==> config.mk <==
export PLATFORM = asap7
export DESIGN_NAME = qspi_line_cache_flat
export DESIGN_NICKNAME = d
export VERILOG_FILES = /design/src/rtl/qspi_cache_pkg.sv /design/src/rtl/qspi_line_cache_if.sv /design/src/rtl/qspi_cache_array.sv /design/src/rtl/qspi_line_cache.sv /design/src/flat_wrapper.sv
export SDC_FILE = /design/constraint.sdc
export NUM_CORES = 1
export LEC_CHECK = 0
export ABC_AREA = 1
export BUFFER_PORTS_ARGS = -buffer_cell BUFx2_ASAP7_75t_R
export CAP_MARGIN = 20
export CORE_ASPECT_RATIO = 1.1
export CORE_MARGIN = 1.2
export CORE_UTILIZATION = 56
export CORNER = TC
export DETAILED_ROUTE_END_ITERATION = 7
export PLACE_DENSITY = 0.78
export SETUP_SLACK_MARGIN = 10.0
export SYNTH_ARGS = -nofsm -noshare
export SYNTH_HDL_FRONTEND = slang
export SYNTH_SLANG_ARGS = --single-unit
==> constraint.sdc <==
# times in ps, capacitances in fF
create_clock -name clk -period 430 [get_ports clk]
set_clock_uncertainty 15 [all_clocks]
set_input_delay 64.5 -clock clk [delete_from_list [all_inputs] [get_ports clk]]
set_output_delay 64.5 -clock clk [all_outputs]
set_load 3 [all_outputs]
==> src/rtl/qspi_cache_pkg.sv <==
// Shared types and helpers for the QSPI read-only line cache.
// Lines are 128 bits wide; flash order puts word 0 in the most significant bits.
package qspi_cache_pkg;

  typedef enum logic [1:0] {IDLE, ISSUE, WAIT, RESP} cache_state_t;

  localparam int LINE_BITS   = 128;
  localparam int WORD_BITS   = 32;
  localparam int OFFSET_BITS = 4;

  function automatic logic [WORD_BITS-1:0] word_sel(input logic [LINE_BITS-1:0] line,
                                                    input logic [1:0]           sel);
    logic [WORD_BITS-1:0] w;
    case (sel)
      2'd0:    w = line[127:96];
      2'd1:    w = line[95:64];
      2'd2:    w = line[63:32];
      default: w = line[31:0];
    endcase
    return w;
  endfunction

endpackage

==> src/rtl/qspi_line_cache_if.sv <==
// CPU fetch port and QSPI fill port of the line cache.
// Handshakes: a request transfers on the cycle where req_valid & req_ready are both high;
// rsp_valid is a single-cycle pulse; qspi_read_en pulses only while qspi_rready is high;
// qspi_dval is a single-cycle pulse carrying a complete line on qspi_dout.
interface qspi_line_cache_if;
  import qspi_cache_pkg::*;

  logic                 req_valid;
  logic [31:0]          req_addr;
  logic                 req_ready;
  logic                 rsp_valid;
  logic [WORD_BITS-1:0] rsp_data;
  logic [31:0]          qspi_addr;
  logic                 qspi_read_en;
  logic                 qspi_rready;
  logic [LINE_BITS-1:0] qspi_dout;
  logic                 qspi_dval;

  modport slave (
    input  req_valid, req_addr, qspi_rready, qspi_dout, qspi_dval,
    output req_ready, rsp_valid, rsp_data, qspi_addr, qspi_read_en
  );

  modport master (
    output req_valid, req_addr, qspi_rready, qspi_dout, qspi_dval,
    input  req_ready, rsp_valid, rsp_data, qspi_addr, qspi_read_en
  );

endinterface

==> src/rtl/qspi_cache_array.sv <==
// Direct-mapped valid/tag/data storage with a combinational lookup port,
// a single line write port and a whole-array flush.
module qspi_cache_array
  import qspi_cache_pkg::*;
#(
  parameter int LINES = 8,
  parameter int IDX_W = $clog2(LINES),
  parameter int TAG_W = 32 - OFFSET_BITS - IDX_W
) (
  input  logic                 clk,
  input  logic                 rst,
  input  logic                 flush,
  input  logic [IDX_W-1:0]     lk_idx,
  input  logic [TAG_W-1:0]     lk_tag,
  output logic                 lk_hit,
  output logic [LINE_BITS-1:0] lk_line,
  input  logic                 wr_en,
  input  logic [IDX_W-1:0]     wr_idx,
  input  logic [TAG_W-1:0]     wr_tag,
  input  logic [LINE_BITS-1:0] wr_data
);

  logic [LINES-1:0]     valid_q;
  logic [TAG_W-1:0]     tag_q  [LINES];
  logic [LINE_BITS-1:0] data_q [LINES];

  // Flush has priority so a line filled in the flush cycle stays invalid.
  always_ff @(posedge clk or negedge rst) begin
    if (!rst) begin
      valid_q <= '0;
    end else if (flush) begin
      valid_q <= '0;
    end else if (wr_en) begin
      valid_q[wr_idx] <= 1'b1;
    end
  end

  always_ff @(posedge clk) begin
    if (wr_en) begin
      tag_q[wr_idx]  <= wr_tag;
      data_q[wr_idx] <= wr_data;
    end
  end

  assign lk_hit  = valid_q[lk_idx] && (tag_q[lk_idx] == lk_tag);
  assign lk_line = data_q[lk_idx];

endmodule

==> src/rtl/qspi_line_cache.sv <==
// Direct-mapped read-only line cache in front of the QSPI read engine.
// Hits answer one cycle after acceptance; misses fetch a full 128-bit line first.
module qspi_line_cache
  import qspi_cache_pkg::*;
#(
  parameter int LINES = 8,
  parameter int CNT_W = 16
) (
  input  logic                   clk,
  input  logic                   rst,
  input  logic                   flush,
  qspi_line_cache_if.slave       bus,
  output logic [CNT_W-1:0]       hit_cnt,
  output logic [CNT_W-1:0]       miss_cnt,
  output cache_state_t           state
);

  localparam int IDX_W = $clog2(LINES);
  localparam int TAG_W = 32 - OFFSET_BITS - IDX_W;

  cache_state_t         state_q, state_d;
  logic [31:2]          addr_q;
  logic                 lk_hit;
  logic [LINE_BITS-1:0] lk_line;
  logic                 accept;
  logic                 fill_we;
  logic                 rsp_valid_q;
  logic [WORD_BITS-1:0] rsp_data_q;
  logic                 unused_addr_lsb;

  assign unused_addr_lsb = ^bus.req_addr[1:0];
  assign accept  = bus.req_valid && (state_q == IDLE);
  assign fill_we = (state_q == WAIT) && bus.qspi_dval;

  qspi_cache_array #(.LINES(LINES), .IDX_W(IDX_W), .TAG_W(TAG_W)) u_array (
    .clk     (clk),
    .rst     (rst),
    .flush   (flush),
    .lk_idx  (bus.req_addr[OFFSET_BITS +: IDX_W]),
    .lk_tag  (bus.req_addr[31 -: TAG_W]),
    .lk_hit  (lk_hit),
    .lk_line (lk_line),
    .wr_en   (fill_we),
    .wr_idx  (addr_q[OFFSET_BITS +: IDX_W]),
    .wr_tag  (addr_q[31 -: TAG_W]),
    .wr_data (bus.qspi_dout)
  );

  always_ff @(posedge clk or negedge rst) begin
    if (!rst) state_q <= IDLE;
    else      state_q <= state_d;
  end

  always_comb begin
    state_d          = state_q;
    bus.req_ready    = 1'b0;
    bus.qspi_read_en = 1'b0;
    bus.qspi_addr    = {addr_q[31:4], 4'h0};
    case (state_q)
      IDLE: begin
        bus.req_ready = 1'b1;
        if (accept && !lk_hit) state_d = ISSUE;
      end
      ISSUE: begin
        // The engine only samples read_en while idle, so the pulse waits for rready.
        if (bus.qspi_rready) begin
          bus.qspi_read_en = 1'b1;
          state_d          = WAIT;
        end
      end
      WAIT:    if (bus.qspi_dval) state_d = RESP;
      RESP:    state_d = IDLE;
      default: state_d = IDLE;
    endcase
  end

  always_ff @(posedge clk or negedge rst) begin
    if (!rst) begin
      addr_q      <= '0;
      rsp_valid_q <= 1'b0;
      rsp_data_q  <= '0;
      hit_cnt     <= '0;
      miss_cnt    <= '0;
    end else begin
      rsp_valid_q <= 1'b0;
      if (accept && lk_hit) begin
        rsp_valid_q <= 1'b1;
        rsp_data_q  <= word_sel(lk_line, bus.req_addr[3:2]);
        if (hit_cnt != '1) hit_cnt <= hit_cnt + 1'b1;
      end
      if (accept && !lk_hit) begin
        addr_q <= bus.req_addr[31:2];
        if (miss_cnt != '1) miss_cnt <= miss_cnt + 1'b1;
      end
      if (fill_we) begin
        rsp_valid_q <= 1'b1;
        rsp_data_q  <= word_sel(bus.qspi_dout, addr_q[3:2]);
      end
    end
  end

  assign bus.rsp_valid = rsp_valid_q;
  assign bus.rsp_data  = rsp_data_q;
  assign state         = state_q;

endmodule

==> src/flat_wrapper.sv <==
// flat-port wrapper written by rule: the top's interface ports become plain ports
module qspi_line_cache_flat import qspi_cache_pkg::*;
#(
  parameter int LINES = 8,
  parameter int CNT_W = 16
)
  (clk, rst, flush, hit_cnt, miss_cnt, state, bus_req_valid, bus_req_addr, bus_qspi_rready, bus_qspi_dout, bus_qspi_dval, bus_req_ready, bus_rsp_valid, bus_rsp_data, bus_qspi_addr, bus_qspi_read_en);
  qspi_line_cache_if bus_i ();
  input  logic clk;
  input  logic rst;
  input  logic flush;
  output logic [CNT_W-1:0] hit_cnt;
  output logic [CNT_W-1:0] miss_cnt;
  output cache_state_t state;
  input wire logic [$bits(bus_i.req_valid)-1:0] bus_req_valid;
  input wire logic [$bits(bus_i.req_addr)-1:0] bus_req_addr;
  input wire logic [$bits(bus_i.qspi_rready)-1:0] bus_qspi_rready;
  input wire logic [$bits(bus_i.qspi_dout)-1:0] bus_qspi_dout;
  input wire logic [$bits(bus_i.qspi_dval)-1:0] bus_qspi_dval;
  output wire logic [$bits(bus_i.req_ready)-1:0] bus_req_ready;
  output wire logic [$bits(bus_i.rsp_valid)-1:0] bus_rsp_valid;
  output wire logic [$bits(bus_i.rsp_data)-1:0] bus_rsp_data;
  output wire logic [$bits(bus_i.qspi_addr)-1:0] bus_qspi_addr;
  output wire logic [$bits(bus_i.qspi_read_en)-1:0] bus_qspi_read_en;
  assign bus_i.req_valid = bus_req_valid;
  assign bus_i.req_addr = bus_req_addr;
  assign bus_i.qspi_rready = bus_qspi_rready;
  assign bus_i.qspi_dout = bus_qspi_dout;
  assign bus_i.qspi_dval = bus_qspi_dval;
  assign bus_req_ready = bus_i.req_ready;
  assign bus_rsp_valid = bus_i.rsp_valid;
  assign bus_rsp_data = bus_i.rsp_data;
  assign bus_qspi_addr = bus_i.qspi_addr;
  assign bus_qspi_read_en = bus_i.qspi_read_en;
  qspi_line_cache #(.LINES(LINES), .CNT_W(CNT_W)) u_core (.clk(clk), .rst(rst), .flush(flush), .bus(bus_i), .hit_cnt(hit_cnt), .miss_cnt(miss_cnt), .state(state));
endmodule
==> summary.md <==
| Metric | Value |
|---|---|
| Gate Count Post-Synth | `7294` |
| Layout filler cell count | `8029` |
| FMAX | `2.32 GHz` |
| Critical path endpoint category | `flip-flop` |
| Cell type contributing the most total cell area after synthesis | `DFFHQNx1_ASAP7_75t_R` |
| Synthesized cell area | `924 um^2` |
| Share of power burned in combinational logic | `0.339` |
| DRC violations left | `0` |
| First-pass DRT Iterations | `4` |
| Main flop type after synthesis | `DFFHQNx1_ASAP7_75t_R` |
| Number of antenna cells inserted | `0` |
| Crit path buffers/inverters | `4` |
| Drt initial violations | `1534` |
| Internal power of the cells | `11.1 mW` |
| Slew at the pin with the worst max-slew slack | `285 ps` |
| Routed Wire Length | `23700 um` |
| Highest cell delay on the worst timing path | `50 ps` |
| Hold Crit Class | `input pin to flip-flop` |
| Multi-input logic area | `460 um^2` |
| Final max-slew violation count | `0` |
| Post-Place Setup Slack | `-73.1 ps` |
| Die width | `41.1 um` |
| Post-synthesis sequential element count | `1329` |
| Floorplan Core Area | `1640 um^2` |
| Boundary Pins | `267` |
| DR WL M3 | `11600 um` |
| Wire length of the first global-routing pass | `34800 um` |
| Final Wtd Congestion | `0.593` |
| Footprint of the flip-flops and latches | `397 um^2` |
| Clock root cell | `BUFx8_ASAP7_75t_R` |
| Clock tree buffer depth | `3` |
| Clock H-tree levels | `3` |
| Data required time of the worst path | `502 ps` |
| Dpl hpwl | `15300 um` |
| Crit-path cells | `BUFx8 > BUFx6f > BUFx10 > BUFx24 > AO21x1 > AO21x1 > AO21x1 > AO21x1 > AND3x1 > AO32x1 > OAI21x1` |
| Most frequent cell on the critical path | `AO21x1_ASAP7_75t_R` |
| Most area-consuming cells after synthesis | `DFFHQNx1_ASAP7_75t_R, AO21x1_ASAP7_75t_R, NOR2x1_ASAP7_75t_R, BUFx2_ASAP7_75t_R, DFFASRHQNx1_ASAP7_75t_R` |
| CP startpoint kind | `input pin` |
| Sw Pwr | `5.06 mW` |
| DRT M2 WL | `7940 um` |
| Number of hold violations in the final report | `0` |
| Fraction of synthesis flops using an asynchronous set or reset pin | `0.0790` |
| Sum of overflow across all layers after global routing | `0` |
| Category of the most critical setup path | `input pin to flip-flop` |
| Number of global-route vias before repair | `58769` |
| Violated checks | `setup timing` |
| Port-buffer cells | `260` |
| Share of final-layout standard cells stronger than drive strength 1 | `0.176` |
| Arrival time of data at the critical path endpoint | `502 ps` |
| Clock buffers created by TritonCTS | `72` |
| Starting Density | `0.564` |
| Vertical extent of the die | `45.0 um` |
| DRT antenna net count | `0` |
| Post-layout minimum cycle time | `431 ps` |
| Inst Count DP | `7677` |
| Outcome | `finished, violations left` |
| Worst IR drop on VDD | `0.00596 V` |
| Crit-path max FO | `93` |
| Clock tree from TritonCTS | `built` |
| Filler-free cell count of the finished design | `8199` |
| Total global-route track usage | `0.149` |
| Largest net degree at the start of global routing | `142` |
| Sequential group share of total power | `0.492` |
| Max-slew headroom | `0.108` |
| Fraction of the yosys area taken by sequential cells | `0.430` |
| Sw frac | `0.313` |
| Signed area change from the synthesized netlist to the final layout | `9.01%` |
| Routed wire length on M4 | `3460 um` |
| Clock transition at the registers of the reported paths | `22 ps` |
| Final critical-path setup slack | `-0.587 ps` |
| Crit-path leading delay family | `compound AO/OA/AOI/OAI gates` |
| Worst-Skew Late Latency | `113 ps` |
| Crit-path slowest cell | `AO21x1_ASAP7_75t_R` |
| Max-cap violation count | `0` |
| WL/cell | `2.89 um` |
| Row cnt | `157` |
| Warnings from Yosys | `1` |
| Standby leakage power | `814 nW` |
| Crit share post-route | `1.00` |
| Clock tree sinks | `1329` |
| Power per cell area | `16000 nW/um^2` |
| Via density per instance | `8.23` |
| Number of unique standard cell types used by synthesis | `44` |
| Number of nets in the layout | `7915` |
| Overall die area | `1850 um^2` |
| Average footprint of a synthesized cell | `0.127 um^2` |
| Tot Pwr | `16.1 mW` |
| Area share of the largest cell type after synthesis | `0.386` |
| Setup Viol. Count Final | `1` |
| Overall via count from detail_route | `67466` |
| Portion of total power attributed to the clock network | `0.168` |
| Setup repair after global routing missed its margin | `true` |
-- Yosys cell counts (all sizes together) (18+ instances only) --
library cell and instances:
AOI22 24, OR3 25, AO21 2475, XOR2 21, AOI21 174, INV 278, BUF 725, AND3 83
NAND2 217, AND2 83, DFFHQN 1224, OAI21 234, AO22 18, OA21 37, OA211 38, DFFASRHQN 105
NOR3 20, NAND3 36, NOR2 1426
-- path summary, 6_finish.rpt --
check | start | end | slack (ps) | cells after the start
max | bus_req_addr[4] | u_core.bus.rsp_data[23]$_DFFE_PN0P_ | -0.6 | 11
min | bus_qspi_dout[115] | u_core.u_array.data_q[6][115]$_DFFE_PP_ | 10 | 4
max reg2reg | u_core.u_array.tag_q[6][10]$_DFFE_PP_ | u_core.hit_cnt[14]$_DFFE_PN0P_ | 17 | 14
min reg2reg | u_core.hit_cnt[3]$_DFFE_PN0P_ | u_core.hit_cnt[3]$_DFFE_PN0P_ | 43 | 1
max in group asynchronous | rst | u_core.bus.rsp_data[6]$_DFFE_PN0P_ | 291 | 5
min in group asynchronous | rst | u_core.addr_q[26]$_DFFE_PN0P_ | 15 | 5
-- worst register-to-register path, stage delays in order (launching register included) --
cell and delay [ps]:
DFFHQNx1_ASAP7_75t_R 63, AOI21x1_ASAP7_75t_R 17, NAND2x1_ASAP7_75t_R 19, INVx1_ASAP7_75t_R 13, NOR2x1_ASAP7_75t_R 18, OAI21x1_ASAP7_75t_R 16, NAND2x1_ASAP7_75t_R 18, NOR2x1_ASAP7_75t_R 18
NAND2x1_ASAP7_75t_R 17, NOR2x1_ASAP7_75t_R 15, NAND2x1_ASAP7_75t_R 25, NOR3x2_ASAP7_75t_R 25, BUFx6f_ASAP7_75t_R 27, NAND3x2_ASAP7_75t_R 56, XOR2x2_ASAP7_75t_R 27
-- timing repair --
item                                   in CTS  in global routing
endpoints found under the hold margin    1110                  0
resized for setup                           2                 13
hold buffers                              382                  0
setup endpoints to repair                  14                 79
pin swaps                                   0                  3
setup buffers                               1                  6
-- power groups by stage --
stage	sequential (mW)	clock, mW	combinational, mW
finish	7.95	2.72	5.48
global route	8.03	2.81	5.71
CTS	7.95	2.71	5.43
detailed placement	8.07	0	5.29
global placement	8.05	0	5.23
floorplan	7.94	0	4.69
-- registers in the layout, summed over array words and instances (netlist names) --
name / count
u_core.addr_q: 30
u_core.state: 2
u_core.bus.rsp_valid: 1
u_core.bus.rsp_data: 32
u_core.u_array.valid_q: 8
u_core.miss_cnt: 16
u_core.u_array.tag_q: 200
u_core.u_array.data_q: 1024
u_core.hit_cnt: 16
-- cell usage in the layout (no fill, tap or decap), types with 37 or more instances in the layout --
cell type / count
AOI21x1_ASAP7_75t_R: 174
OA21x2_ASAP7_75t_R: 37
BUFx2_ASAP7_75t_R: 649
OAI21x1_ASAP7_75t_R: 234
AO21x1_ASAP7_75t_R: 2459
AND2x2_ASAP7_75t_R: 82
DFFASRHQNx1_ASAP7_75t_R: 105
INVx1_ASAP7_75t_R: 271
OA211x2_ASAP7_75t_R: 38
NAND2x1_ASAP7_75t_R: 206
BUFx6f_ASAP7_75t_R: 135
NOR2x1_ASAP7_75t_R: 1407
AND3x1_ASAP7_75t_R: 82
BUFx3_ASAP7_75t_R: 203
BUFx16f_ASAP7_75t_R: 64
DFFHQNx1_ASAP7_75t_R: 1224
TIEHIx1_ASAP7_75t_R: 105
-- routing by layer --
metal  track usage  share of wire  vias up
M1               -              -    25105
M2           0.353           0.34    36742
M3           0.308           0.49     5176
M4          0.0329           0.15      439
M5          0.0310          0.031        4
M6               0       0.000084        0
M7               0              0        -
-- area by class of cell --
cell class / count / area share
Inverter: 278 / 0.0127
Clock inverter: 24 / 0.00355
Tie cell: 109 / 0.00473
Sequential cell: 1329 / 0.394
Multi-Input combinational cell: 4960 / 0.457
Timing Repair Buffer: 999 / 0.0891
Tap cell: 393 / 0.0114
Clock buffer: 107 / 0.0275
-- kinds of logic after synthesis --
family / synth area share
and+or+nand+nor: 0.186
AOI/OAI and AO/OA: 0.306
other: 0.0000947
buffers and inverters: 0.0742
DFF: 0.430
xor gates and xnor gates: 0.00382
-- through the flow --
stage               TNS, ps  hold slack [ps]   util  cell area, um^2
detailed placement    -5280             43.4  0.577              946
global placement      -5158             42.7  0.577              946
floorplan                 0             28.3      -              932
global route              0             1.04  0.614             1010
finish               -0.587             10.1  0.614             1010
CTS                       0          0.00577  0.613             1010
(Power assumes the default switching activity.)
